$ cat config.mk
export PLATFORM = ihp-sg13g2
export DESIGN_NAME = uart_tx_byte
export DESIGN_NICKNAME = d
export VERILOG_FILES = /design/src/rtl/uart_tx_byte.sv
export SDC_FILE = /design/constraint.sdc
export NUM_CORES = 1
export LEC_CHECK = 0
export ABC_CLOCK_PERIOD_IN_PS = 1300
export BUFFER_PORTS_ARGS = -buffer_cell sg13g2_buf_4
export CAP_MARGIN = 20
export CORE_ASPECT_RATIO = 0.9
export CORE_MARGIN = 20
export CORE_UTILIZATION = 45
export CTS_BUF_LIST = sg13g2_buf_2 sg13g2_buf_4 sg13g2_buf_8
export DETAILED_ROUTE_END_ITERATION = 8
export PLACE_DENSITY = 0.65
export SETUP_SLACK_MARGIN = 0.1
export SLEW_MARGIN = 20
export SYNTH_ARGS = -nofsm -noshare
export SYNTH_HDL_FRONTEND = slang
export SYNTH_SLANG_ARGS = --single-unit
$ cat constraint.sdc
create_clock -name clk -period 1.3 [get_ports clk]
set_input_delay 0.13 -clock clk [delete_from_list [all_inputs] [get_ports clk]]
set_output_delay 0.13 -clock clk [all_outputs]
set_load 0.02 [all_outputs]
$ cat src/rtl/uart_tx_byte.sv
// uart_tx_byte
//   Takes bytes from the TRNG byte collector and sends each one on a UART TX
//   line as an 8N1 frame: start bit, 8 data bits LSB first, stop bit.
//   A one-byte holding register sits in front of the shifter. The collector
//   samples tx_rdy one cycle before it pulses data_vld, and this register
//   absorbs that lag.
//
// Parameters
//   CLKS_PER_BIT  clock cycles per UART bit (>= 2)
//   IDLE_LEVEL    txd level in idle and during the stop bit
//
// Ports
//   clk       system clock, rising edge
//   rst       asynchronous active-high reset
//   data_in   byte to send, sampled only when data_vld=1
//   data_vld  single-cycle strobe qualifying data_in
//   tx_rdy    holding register empty; upstream may strobe
//   txd       registered serial output
//   busy      a frame is in progress
//   overrun   sticky: a strobe was dropped because the hold was full
module uart_tx_byte #(
  parameter int   CLKS_PER_BIT = 434,
  parameter logic IDLE_LEVEL   = 1'b1
) (
  input  logic       clk,
  input  logic       rst,
  input  logic [7:0] data_in,
  input  logic       data_vld,
  output logic       tx_rdy,
  output logic       txd,
  output logic       busy,
  output logic       overrun
);

  localparam int            CW      = (CLKS_PER_BIT > 2) ? $clog2(CLKS_PER_BIT) : 1;
  localparam logic [CW-1:0] CNT_MAX = CW'(CLKS_PER_BIT - 1);

  typedef enum logic [1:0] {IDLE, START, DATA, STOP} state_t;

  state_t        state;
  logic [CW-1:0] baud_cnt;
  logic [2:0]    bit_idx;
  logic [7:0]    shifter;
  logic [7:0]    hold_data;
  logic          hold_full;

  logic bit_end;
  logic xfer;
  logic accept;
  logic drop;

  assign bit_end = (baud_cnt == CNT_MAX);

  // The hold moves into the shifter when the line is idle, or on the last
  // cycle of a stop bit so that back-to-back frames have no idle gap.
  assign xfer   = hold_full && ((state == IDLE) || ((state == STOP) && bit_end));
  // A strobe is still accepted when the hold is full, provided the hold is
  // emptied on the same edge.
  assign accept = data_vld && (!hold_full || xfer);
  assign drop   = data_vld && hold_full && !xfer;

  assign tx_rdy = !hold_full;
  assign busy   = (state != IDLE);

  always_ff @(posedge clk or posedge rst) begin
    if (rst) begin
      state     <= IDLE;
      baud_cnt  <= '0;
      bit_idx   <= '0;
      shifter   <= '0;
      hold_data <= '0;
      hold_full <= 1'b0;
      overrun   <= 1'b0;
      txd       <= IDLE_LEVEL;
    end else begin
      // Holding register. An accept takes priority over the transfer clear,
      // which lets the hold be refilled on the edge it drains.
      if (accept) begin
        hold_data <= data_in;
        hold_full <= 1'b1;
      end else if (xfer) begin
        hold_full <= 1'b0;
      end
      if (drop) overrun <= 1'b1;

      case (state)
        IDLE: begin
          baud_cnt <= '0;
          if (xfer) begin
            shifter <= hold_data;
            state   <= START;
            txd     <= !IDLE_LEVEL;
          end
        end
        START: begin
          if (bit_end) begin
            baud_cnt <= '0;
            bit_idx  <= '0;
            state    <= DATA;
            txd      <= shifter[0];
          end else begin
            baud_cnt <= baud_cnt + 1'b1;
          end
        end
        DATA: begin
          if (bit_end) begin
            baud_cnt <= '0;
            if (bit_idx == 3'd7) begin
              state <= STOP;
              txd   <= IDLE_LEVEL;
            end else begin
              // shifter[0] is on the line now; the next bit is shifter[1].
              shifter <= shifter >> 1;
              txd     <= shifter[1];
              bit_idx <= bit_idx + 3'd1;
            end
          end else begin
            baud_cnt <= baud_cnt + 1'b1;
          end
        end
        STOP: begin
          if (bit_end) begin
            baud_cnt <= '0;
            if (xfer) begin
              shifter <= hold_data;
              state   <= START;
              txd     <= !IDLE_LEVEL;
            end else begin
              state <= IDLE;
              txd   <= IDLE_LEVEL;
            end
          end else begin
            baud_cnt <= baud_cnt + 1'b1;
          end
        end
        default: begin
          state    <= IDLE;
          baud_cnt <= '0;
          txd      <= IDLE_LEVEL;
        end
      endcase
    end
  end

endmodule

### After elaboration in Yosys (flattened, before gate mapping)

Index checks and enable logic that the tools add are counted.

* div/mod/pow operators: 0
* multiplexer cells: 26
* reductions and logical operators: 19
* add/sub/neg operators: 2
* bitwise logic cells: 0
* shift-type cells: 0
* $mul: 0
* equal/unequal tests: 11
* order comparisons: 0

Operators by type and width (number)
* 8-bit 2-to-1 mux: 4
* 8-bit one-hot mux with 3 select lines: 1
* 9-bit one-hot mux with 2 select lines: 1
* 2-bit != test (second input constant): 6
* 4-bit AND reduction: 3
* 2-bit 2-to-1 mux: 5
* 9-bit by 1-bit adder with 9-bit output (second input constant): 1
* 9-bit equality test (second input constant): 1
* 3-bit 2-to-1 mux: 3
* 9-bit 2-to-1 mux: 1
* 1-bit 2-to-1 mux: 8
* 2-bit one-hot mux with 4 select lines: 1
* 3-bit one-hot mux with 2 select lines: 1
* 2-bit nonzero test: 3
* 1-bit logical AND: 5
* 5-bit AND reduction: 1
* 2-bit equality test (second input constant): 2
* 1-bit one-hot mux with 4 select lines: 1
* 3-bit by 1-bit adder with 3-bit output (second input constant): 1
* 3-bit equality test (second input constant): 1
* 3-bit nonzero test: 1
* 3-bit OR reduction: 1
* 2-bit by 1-bit equality test with 1-bit output (second input constant): 1
* 1-bit zero test: 2
* other kinds (2): 3

* register bits after elaboration: 33
* RAM bits: 0
* latch bits: 0
* ROM bits: 0
* word-level logic and storage cells: 66
* memories kept: 0
* input bits: 11
* output and inout bits: 4

### Depth between registers and ports, before layout

Gate-level depths: netlist of the first run.

* word-level depth: 7
* mapped depth: 6
* gate-level depth less buffers: 5

### Least setup slack after synthesis of the first run

OpenSTA, ideal clock, no wires.

* path type: register to register
* start: reg baud_cnt[8]
* end: reg txd
* library setup time: 0.122 ns
* data required time: 1.178 ns
* buffers on the path: 1
* period minus slack after synthesis: 1.123 ns
* stages on the path, launching flop included: 7
* path slack: 0.177 ns
* arrival time: 1.001 ns
* cells stage by stage: dfrbpq_1 -> nor2b_1 -> nand4_1 -> or2_1 -> buf_2 -> o21ai_1 -> mux2_1

* word-level cells in the longest chain between the ends: 7
* elaborated cells on any way between the ends: 12
* classes of those cells: eq/ne: 5; mux: 3; reduce/logical: 4

RTL lines
* start, declared: RTL line 41 `logic [CW-1:0] baud_cnt;`
* start signal, assigned: RTL line 102 `baud_cnt <= baud_cnt + 1'b1;`
* start signal, assigned: RTL line 118 `baud_cnt <= baud_cnt + 1'b1;`
* start signal, assigned: RTL line 133 `baud_cnt <= baud_cnt + 1'b1;`
* 9-bit equality test (*): RTL line 52 `assign bit_end = (baud_cnt == CNT_MAX);`
* 1-bit logical AND: RTL line 56 `assign xfer = hold_full && ((state == IDLE) || ((state == STOP) && bit_end));`
* 1-bit logical OR: RTL line 56
* 1-bit logical AND: RTL line 56
* 1-bit 2-to-1 mux: RTL line 124 `if (xfer) begin`
* 1-bit 2-to-1 mux: RTL line 122 `if (bit_end) begin`
* 1-bit one-hot mux with 4 select lines: RTL line 86 `case (state)`
* end signal, assigned: RTL line 92 `txd <= !IDLE_LEVEL;`
* end signal, assigned: RTL line 100 `txd <= shifter[0];`
* end signal, assigned: RTL line 127 `txd <= !IDLE_LEVEL;`
* end, declared: RTL line 30 `output logic txd,`

Mark *: on every way between the ends. The rest lies on a longest branch, timed or not. The select of a mux whose other input is x is not followed.
A chain may end at the register's enable or synchronous reset.

### Worst setup path after layout of the first run

* start: reg baud_cnt[4]
* end: reg bit_idx[1]

* word-level cells in the longest chain between the ends: 3
* elaborated cells on any way between the ends: 4
* classes of those cells: eq/ne: 3; reduce/logical: 1

RTL lines
* 9-bit equality test (*): RTL line 52
* 2-bit != test (no line)
* 4-bit AND reduction (no line) (*)
* end signal, assigned: RTL line 115 `bit_idx <= bit_idx + 3'd1;`
* end, declared: RTL line 42 `logic [2:0] bit_idx;`

Mark *: on every way between the ends. The rest lies on a longest branch, timed or not.

==> impl_metrics.json, run 1 <==
{
  "synth_commonest_cells": "33 x dfrbpq_1, 24 x mux2_1, 18 x nor2_1, 10 x inv_1, 8 x nand2_1",
  "maxCapViolations": 0,
  "nets": 189,
  "ys_seq_elements": 33,
  "fanout_violations": 0,
  "stdcell_count": 183,
  "dp_hpwl_mm": 3.18,
  "synth_top_area_cell": "dfrbpq_1",
  "ios": 15,
  "synth.most_common_cell": "dfrbpq_1",
  "syn_inst": 140,
  "path_buf_inv": 3,
  "p_switching_mw": 0.435,
  "htreeDepth": 3,
  "die_w_um": 124,
  "drv_slew": 0,
  "grtUsageTotal_pct": 4.48,
  "critical_path.max_stage_delay_ns": 0.18,
  "drtIter0Drc": 54,
  "crit_family": "simple AND/OR/NAND/NOR gates",
  "post-route-period-util_pct": 88.0,
  "dieArea_um2": 14300,
  "p_per_area_nw_per_um2": 727,
  "cp_max_fo": 4,
  "setup-tns-final_ns": 0,
  "rsz0062_at_grt": "yes",
  "tap_cells": 0,
  "globalplace.congestion": 0.484,
  "worstSetupStartpointType": "flip-flop",
  "initial_core_util_pct": 47.3,
  "fmaxAchievable_mhz": 874,
  "clock-sinks": 33,
  "root_buffer": "buf_4",
  "synthFlopType": "dfrbpq_1",
  "pwr-share-seq_pct": 68.2,
  "seqCellArea_um2": 1620,
  "rows": 19,
  "grt_pass1_vias": 1185,
  "p_leak_nw": 186,
  "synth_cell_types": 26,
  "fillers": 327,
  "postLayoutCellArea_um2": 3330,
  "syn-cell-area_um2": 2840,
  "post_dp_cell_area_um2": 3110,
  "cp_slowest_cell": "dfrbpq_1",
  "num_antenna_cells": 0,
  "status": "finished, final reports clean",
  "place_ws_ns": 0.0484,
  "crit_type": "flip-flop to flip-flop",
  "crit_top_cell": "buf_1",
  "cp.arrival_ns": 1.23,
  "cts_buffers": 9,
  "cp_cell_sequence": "nor2b_1, nand4_1, buf_4, buf_1, buf_1, nor3_1, a21oi_1, a221oi_1",
  "dp.cells": 165,
  "p_sw_share_pct": 18.0,
  "drive_above_1_share_pct": 17.5,
  "timing.final.crit_period_ns": 1.14,
  "clk_pin_slew_ns": 0.04,
  "synth_nets": 151,
  "cts_tree": "built",
  "core_um2": 6000,
  "tightest_slew_ns": 0.229,
  "hold_path_class": "input port to flip-flop",
  "drc": 0,
  "hold-worst-slack_ns": 0.0995,
  "wl_per_cell_um": 23.6,
  "wirelength_mm": 4.32,
  "skew_ns": 0.00249,
  "peakVddDrop_mv": 8.10,
  "yosys_warnings": 1,
  "dr.pass1.iters": 4,
  "die_h_um": 115,
  "grt_max_degree": 9,
  "worstSkewPairLatency_ns": 0.22,
  "cts_hold_buffers": 0,
  "p_clk_share_pct": 21.3,
  "via_per_inst": 6.03,
  "yosysSeqAreaShare_pct": 57.0,
  "synth_top_area_share_pct": 57.0,
  "portBuffers": 14,
  "critical_path_required_ns": 1.38,
  "grt_pass1_wl_mm": 7.18,
  "vias": 1104,
  "drt.antenna.violating_nets": 0,
  "syn_to_final_growth_pct": 17.2,
  "critPathCaptureType": "flip-flop",
  "yosys-top-cells-area": "dfrbpq_1 57%, mux2_1 15%, nor2_1 4.6%",
  "hold_viol_final": 0,
  "fin_util_pct": 55.4,
  "slew_headroom_pct": 90.9,
  "grt-ovfl-total": 0,
  "setup_viol": 0,
  "intPower_mw": 1.98,
  "comb_power_share_pct": 10.5,
  "power_mw": 2.42,
  "antenna_found_initial": 0,
  "fin_ws_ns": 0.156,
  "synth.avg_cell_area_um2": 20.3,
  "multi_input_area_um2": 1140,
  "clock_path_buffers": 2
}
==> routing by layer <==
layer / global-route usage, % / vias up / wire, um
Metal2: 11.4 / 485 / 2290
Metal1: - / 588 / -
Metal4: 0 / 0 / 161
Metal5: 0 / - / 0
Metal3: 7.04 / 31 / 1860
==> power by group through the flow <==
stage | clock network, mW | logic (mW) | registers [mW]
after global placement | 0 | 0.233 | 1.66
after detailed placement | 0 | 0.249 | 1.66
after CTS | 0.531 | 0.247 | 1.65
after global routing | 0.567 | 0.285 | 1.66
after floorplan | 0 | 0.177 | 1.65
final | 0.514 | 0.255 | 1.65
==> worst register-to-register path, stage by stage, from the launching register on <==
cell and delay [ns]:
dfrbpq_1 0.18, nor2b_1 0.10, nand4_1 0.12, buf_4 0.11, buf_1 0.08, buf_1 0.07, nor3_1 0.17, a21oi_1 0.11
a221oi_1 0.08
==> cells by family after synthesis <==
family	Yosys count	synth area share, %
AND/OR/NAND/NOR	48	14.8
flip-flops	33	57.0
multiplexers	24	15.3
buffers and inverters	14	3.52
AO/OA/AOI/OAI	12	4.73
XOR/XNOR	9	4.60
==> layout make-up <==
class                   instances  area share [%]
clock buffers                   9            3.93
flip-flops and latches         33            48.6
repair buffers                 31            10.5
inverters                      10            1.64
multi-input cells              93            34.2
clock inverters                 7            1.15
==> worst paths after layout <==
check	startpoint	to	slack [ns]	depth (start not counted)
hold reg to reg	overrun	overrun	0.30	1
setup / recovery	baud_cnt[4]	bit_idx[1]	0.16	8
min in group asynchronous	rst	baud_cnt[1]	0.25	2
hold / removal	data_in[6]	hold_data[6]	0.1	2
setup reg to reg	baud_cnt[4]	bit_idx[1]	0.16	8
max in group asynchronous	rst	bit_idx[2]	0.75	3
==> sequential cells by signal (all words and copies together), names as in the netlist <==
| name | cells |
|---|---|
| baud_cnt | 9 |
| shifter | 8 |
| bit_idx | 3 |
| txd | 1 |
| state | 2 |
| overrun | 1 |
| hold_data | 8 |
| hold_full | 1 |
==> cells in the final DEF, fill, tap and decap left out, drive strengths merged <==
cell / n
buf: 40
dfrbpq: 33
mux2: 24
nor2: 19
inv: 17
nand2: 8
xnor2: 5
o21ai: 4
xor2: 4
nand4: 3
and2: 3
a221oi: 3
a22oi: 3
or2: 3
nor3: 3
or3: 2
nand3: 2
nor2b: 2
nor4: 2
and3: 1
a21oi: 1
a21o: 1
==> what timing repair did <==
item                                    CTS  global route
resized for setup                         0             6
pin swaps                                 1             4
setup buffers                             1             1
gates cloned                              0             0
endpoints found under the setup margin   20            22
Note: power is estimated with default switching activity, not from simulation.
==> run 2: changes to the inputs <==
- CORE_MARGIN: 20 -> 17
==> run 2 against run 1 <==
Net effect: die area is 9.8% lower; utilization is 0.077 points higher; final cell count is 0.55% lower; clock skew is 0.0067 ns higher; flip-flop and latch count stayed put; fmax is 3.6% lower; critical path depth is 1 lower; sequential power hardly changed; via count is 0.36% higher; power is 0.40% lower; global-route usage is 0.64 points higher; combinational power is 7% lower; largest power group unchanged; highest routed layer unchanged.
==> impl_metrics.json, run 2 (synthesized netlist as in run 1, its figures left out) <==
{
  "status": "finished, final reports clean",
  "drive_above_1_share_pct": 18.1,
  "antenna_found_initial": 0,
  "root_buffer": "buf_4",
  "htreeDepth": 3,
  "grt-ovfl-total": 0,
  "tightest_slew_ns": 0.228,
  "grtUsageTotal_pct": 5.12,
  "p_per_area_nw_per_um2": 727,
  "globalplace.congestion": 0.458,
  "slew_headroom_pct": 90.9,
  "clock-sinks": 33,
  "clk_pin_slew_ns": 0.04,
  "drc": 0,
  "die_h_um": 109,
  "nets": 188,
  "r2r_slack_ns": 0.11,
  "hold_end": "hold_data[1]",
  "grt_pass1_wl_mm": 7.10,
  "via_per_inst": 6.09,
  "syn_to_final_growth_pct": 16.7,
  "critical_path_required_ns": 1.40,
  "grt_max_degree": 9,
  "dr.pass1.iters": 4,
  "timing.rr.end": "shifter[5]",
  "hold_viol_final": 0,
  "layout_common_cells": "33 x dfrbpq_1, 25 x buf_4, 24 x mux2_1",
  "crit_type": "flip-flop to flip-flop",
  "drt.antenna.violating_nets": 0,
  "skew_ns": 0.00923,
  "grt_pass1_vias": 1171,
  "post-route-period-util_pct": 91.3,
  "worstSkewPairLatency_ns": 0.23,
  "dieArea_um2": 12900,
  "peakVddDrop_mv": 10.7,
  "maxCapViolations": 0,
  "drv_slew": 0,
  "whs_path_depth": 2,
  "portBuffers": 14,
  "num_antenna_cells": 0,
  "worstSetupStartpointType": "flip-flop",
  "cts_buffers": 9,
  "hold-worst-slack_ns": 0.0995,
  "initial_core_util_pct": 47.6,
  "worstHoldStart": "data_in[1]",
  "critPathCaptureType": "flip-flop",
  "largest-register": "baud_cnt",
  "timing.rr.start": "baud_cnt[8]",
  "setup_viol": 0,
  "cts_hold_buffers": 0,
  "core_um2": 5960,
  "cp_max_fo": 8,
  "worst-r2r-cell-count": 7,
  "reg_top3": "baud_cnt (9), hold_data (8), shifter (8)",
  "tap_cells": 0,
  "fanout_violations": 0,
  "fillers": 321,
  "timing.final.crit_period_ns": 1.19,
  "drtIter0Drc": 67,
  "cp.arrival_ns": 1.29,
  "rows": 19,
  "fmaxAchievable_mhz": 843,
  "ios": 15,
  "setup-tns-final_ns": 0,
  "die_w_um": 118,
  "wl_per_cell_um": 23.5,
  "vias": 1108,
  "final_common_cell": "dfrbpq_1",
  "largest_register_ffs": 9,
  "wirelength_mm": 4.28,
  "rsz0062_at_grt": "yes",
  "cts_tree": "built",
  "hold_path_class": "input port to flip-flop",
  "dp_hpwl_mm": 3.01,
  "p_leak_nw": 185,
  "clock_path_buffers": 2
}
==> run 2: cell count changes in the layout (fill, tap and decap cells not counted), sizes merged <==
cell  before  now
buf       40   39
==> run 2: power by group <==
group / total, mW / switching [mW] / internal, mW
clock network: 0.516 / 0.247 / 0.269
registers: 1.65 / 0.0829 / 1.57
logic: 0.236 / 0.101 / 0.135
==> run 2: layout make-up <==
cell class / count / area (um^2) / share of cell area [%]
Clock buffer: 9 / 131 / 3.95
Timing Repair Buffer: 30 / 339 / 10.2
Multi-Input combinational cell: 93 / 1130 / 34.1
Inverter: 10 / 56.2 / 1.70
Clock inverter: 7 / 38.1 / 1.15
Sequential cell: 33 / 1620 / 48.8
==> run 2: how the worst max path moves through the flow <==
stage                           start      endpoint  slack, ns  cells after the start
after global placement    baud_cnt[8]    shifter[5]       0.10                      7
final                     baud_cnt[8]    shifter[5]       0.11                      7
after floorplan           baud_cnt[8]           txd       0.18                      6
after detailed placement  baud_cnt[8]    shifter[4]       0.05                      7
after CTS                 baud_cnt[6]  hold_data[3]       0.12                      7
after global routing      baud_cnt[8]    shifter[5]       0.04                      7
==> run 2: per-layer routing <==
metal	wire length, um	vias up	global-route usage [%]
Metal1	-	588	-
Metal2	2260	508	12.5
Metal3	1970	12	8.45
Metal4	53	0	0
Metal5	0	-	0
==> run 2: what timing repair did <==
action                                  4_1_cts  5_1_grt
endpoints found under the setup margin       16       21
pin swaps                                     1        5
setup buffers                                 1        1
gates resized for setup                       1        4
==> run 2: critical path, stage by stage, from the launching register on <==
cell and delay, ns:
dfrbpq_1 0.19, nor2b_1 0.10, nand4_1 0.18, buf_2 0.14, nor2_1 0.09, a221oi_1 0.09
buf_4 0.13, mux2_1 0.14
==> run 2: per-stage QoR <==
| step | instance area [um^2] | total power, mW | setup slack, ns | utilization, % | cells |
|---|---|---|---|---|---|
| floorplan | 2840 | 1.82 | 0.177 | - | 140 |
| global placement | 3100 | 1.89 | 0.102 | 52.1 | 164 |
| detailed placement | 3100 | 1.90 | 0.0515 | 52.1 | 164 |
| CTS | 3290 | 2.43 | 0.124 | 55.1 | 181 |
| global route | 3310 | 2.51 | 0.0412 | 55.5 | 182 |
| finish | 3310 | 2.41 | 0.113 | 55.5 | 182 |
==> run 3: changes to the inputs <==
--- a/config.mk
+++ b/config.mk
@@ -8,3 +8,2 @@
 export ABC_CLOCK_PERIOD_IN_PS = 1300
-export BUFFER_PORTS_ARGS = -buffer_cell sg13g2_buf_4
 export CAP_MARGIN = 20
@@ -15,3 +14,3 @@
 export DETAILED_ROUTE_END_ITERATION = 8
-export PLACE_DENSITY = 0.65
+export DONT_BUFFER_PORTS = 1
 export SETUP_SLACK_MARGIN = 0.1
@@ -21 +20,2 @@
 export SYNTH_SLANG_ARGS = --single-unit
+export TNS_END_PERCENT = 20
==> constraint.sdc (replaced) <==
create_clock -name clk -period 1.3 [get_ports clk]
set_input_delay 0.195 -clock clk [delete_from_list [all_inputs] [get_ports clk]]
set_output_delay 0.195 -clock clk [all_outputs]
set_load 0.02 [all_outputs]
==> run 3 against run 2 <==
Net effect: worst setup slack improved by 0.0051 ns; sequential share of layout area up 3.4 points; combinational power fell by 13%; register-to-register slack barely moved; flip-flop and latch count is the same; largest power group unchanged; die area unchanged; clock skew shrank 0.0053 ns; final cell count down 8.2%; count of clock-buffer cells in the layout did not move; global-route usage down 0.48 points.
==> impl_metrics.json, run 3 (synthesized netlist as in run 1, its figures left out) <==
{
  "status": "finished, final reports clean",
  "timing.rr.start": "baud_cnt[4]",
  "grt-ovfl-total": 0,
  "tightest_slew_ns": 0.229,
  "wirelength_metal2_mm": 2.02,
  "tap_cells": 0,
  "final_common_cell": "dfrbpq_1",
  "clk_pin_slew_ns": 0.04,
  "syn_to_final_growth_pct": 9.14,
  "hold_viol_final": 0,
  "drt.antenna.violating_nets": 0,
  "hold_path_class": "input port to flip-flop",
  "htreeDepth": 3,
  "fmaxAchievable_mhz": 846,
  "grtUsageTotal_pct": 4.64,
  "hold-worst-slack_ns": 0.0901,
  "rows": 19,
  "wl_per_cell_um": 23.8,
  "vias": 1052,
  "initial_core_util_pct": 47.6,
  "maxCapViolations": 0,
  "globalplace.congestion": 0.466,
  "cts_buffers": 9,
  "grt_pass1_wl_mm": 6.52,
  "post-route-period-util_pct": 90.9,
  "drc": 0,
  "core_um2": 5960,
  "via_per_inst": 6.30,
  "die_w_um": 118,
  "cp_slowest_cell": "dfrbpq_1",
  "peakVddDrop_mv": 5.54,
  "slew_headroom_pct": 90.9,
  "worstSetupStartpointType": "flip-flop",
  "drv_slew": 0,
  "drtIter0Drc": 105,
  "portBuffers": 0,
  "grt_pass1_vias": 1094,
  "p_leak_nw": 193,
  "critical_path.max_stage_delay_ns": 0.19,
  "cp.arrival_ns": 1.28,
  "metal4_length_um": 108,
  "timing.rr.end": "txd",
  "r2r_slack_ns": 0.12,
  "num_antenna_cells": 0,
  "crit_type": "flip-flop to flip-flop",
  "setup.worst_path.start": "baud_cnt[4]",
  "clock-sinks": 33,
  "worstSkewPairLatency_ns": 0.22,
  "drive_above_1_share_pct": 9.58,
  "timing.final.crit_period_ns": 1.18,
  "nets": 173,
  "fanout_violations": 0,
  "largest_register_ffs": 9,
  "grt_max_degree": 9,
  "cts_hold_buffers": 0,
  "p_per_area_nw_per_um2": 769,
  "cp_max_fo": 7,
  "worstHoldStart": "data_vld",
  "skew_ns": 0.00389,
  "dr.pass1.iters": 4,
  "critPathCaptureType": "flip-flop",
  "root_buffer": "buf_4",
  "setup_viol": 0,
  "clock_path_buffers": 2,
  "critical_path_required_ns": 1.40,
  "rsz0062_at_grt": "yes",
  "endpoint": "txd",
  "cts_tree": "built",
  "dieArea_um2": 12900,
  "dp_hpwl_mm": 2.89,
  "reg_top3": "baud_cnt (9), hold_data (8), shifter (8)",
  "setup-tns-final_ns": 0,
  "cp_cell_sequence": "nor2b_1, nand4_1, buf_4, or2_1, o21ai_1, mux2_1",
  "ios": 15,
  "wl_metal3_mm": 1.84,
  "fillers": 339,
  "die_h_um": 109,
  "antenna_found_initial": 0,
  "worst-r2r-cell-count": 6,
  "largest-register": "baud_cnt",
  "wirelength_mm": 3.97,
  "layout_common_cells": "33 x dfrbpq_1, 24 x mux2_1, 17 x inv_1, 17 x nor2_1, 12 x buf_4"
}
-- run 3: worst max-delay path: cells and delay by family (launching register included) --
kind	cells	cell delay, ns
flops	1	0.19
buf+inv	1	0.12
mux	1	0.18
compound gates	1	0.14
simple gates	3	0.43
-- run 3: worst min path at each step --
stage / cells after the start / slack, ns / to
CTS: 1 / 0.08 / hold_full
floorplan: 2 / 0.27 / bit_idx[2]
detailed placement: 2 / 0.30 / bit_idx[2]
finish: 1 / 0.09 / hold_full
global route: 1 / 0.07 / hold_full
global placement: 2 / 0.29 / bit_idx[2]
-- run 3: final cells by class --
class                   count  area [um^2]  share of cell area (%)
inverters                  10         54.4                    1.76
repair buffers             15          132                    4.28
clock inverters             7         38.1                    1.23
clock buffers               9          131                    4.22
flip-flops and latches     33         1620                    52.2
multi-input cells          93         1120                    36.3
-- run 3: per-stage QoR --
step | std cells | power (mW) | setup slack, ns | area, um^2 | util, %
3_3_place_gp | 149 | 1.87 | 0.0823 | 2890 | 48.5
2_1_floorplan | 140 | 1.82 | 0.177 | 2840 | -
3_5_place_dp | 149 | 1.87 | 0.0315 | 2890 | 48.5
6_report | 167 | 2.38 | 0.118 | 3100 | 51.9
4_1_cts | 166 | 2.39 | 0.116 | 3080 | 51.6
5_1_grt | 167 | 2.48 | 0.0654 | 3100 | 51.9
-- run 3: layer usage --
layer   share of wire [%]  vias to the layer above  track usage (%)
Metal5                  0                        -                0
Metal4                2.7                        0           0.0729
Metal3                 46                       23             7.56
Metal2                 51                      472             11.4
Metal1                  -                      557                -
-- run 3: where the power goes --
group | internal, mW | switching [mW]
logic | 0.118 | 0.0879
clock network | 0.270 | 0.252
registers | 1.57 | 0.0830
total | 1.96 | 0.422
-- run 3: repair_timing --
item,in CTS,in global routing
resized for setup,0,3
endpoints found under the setup margin,20,20
setup buffers,1,1
pin swaps,1,1
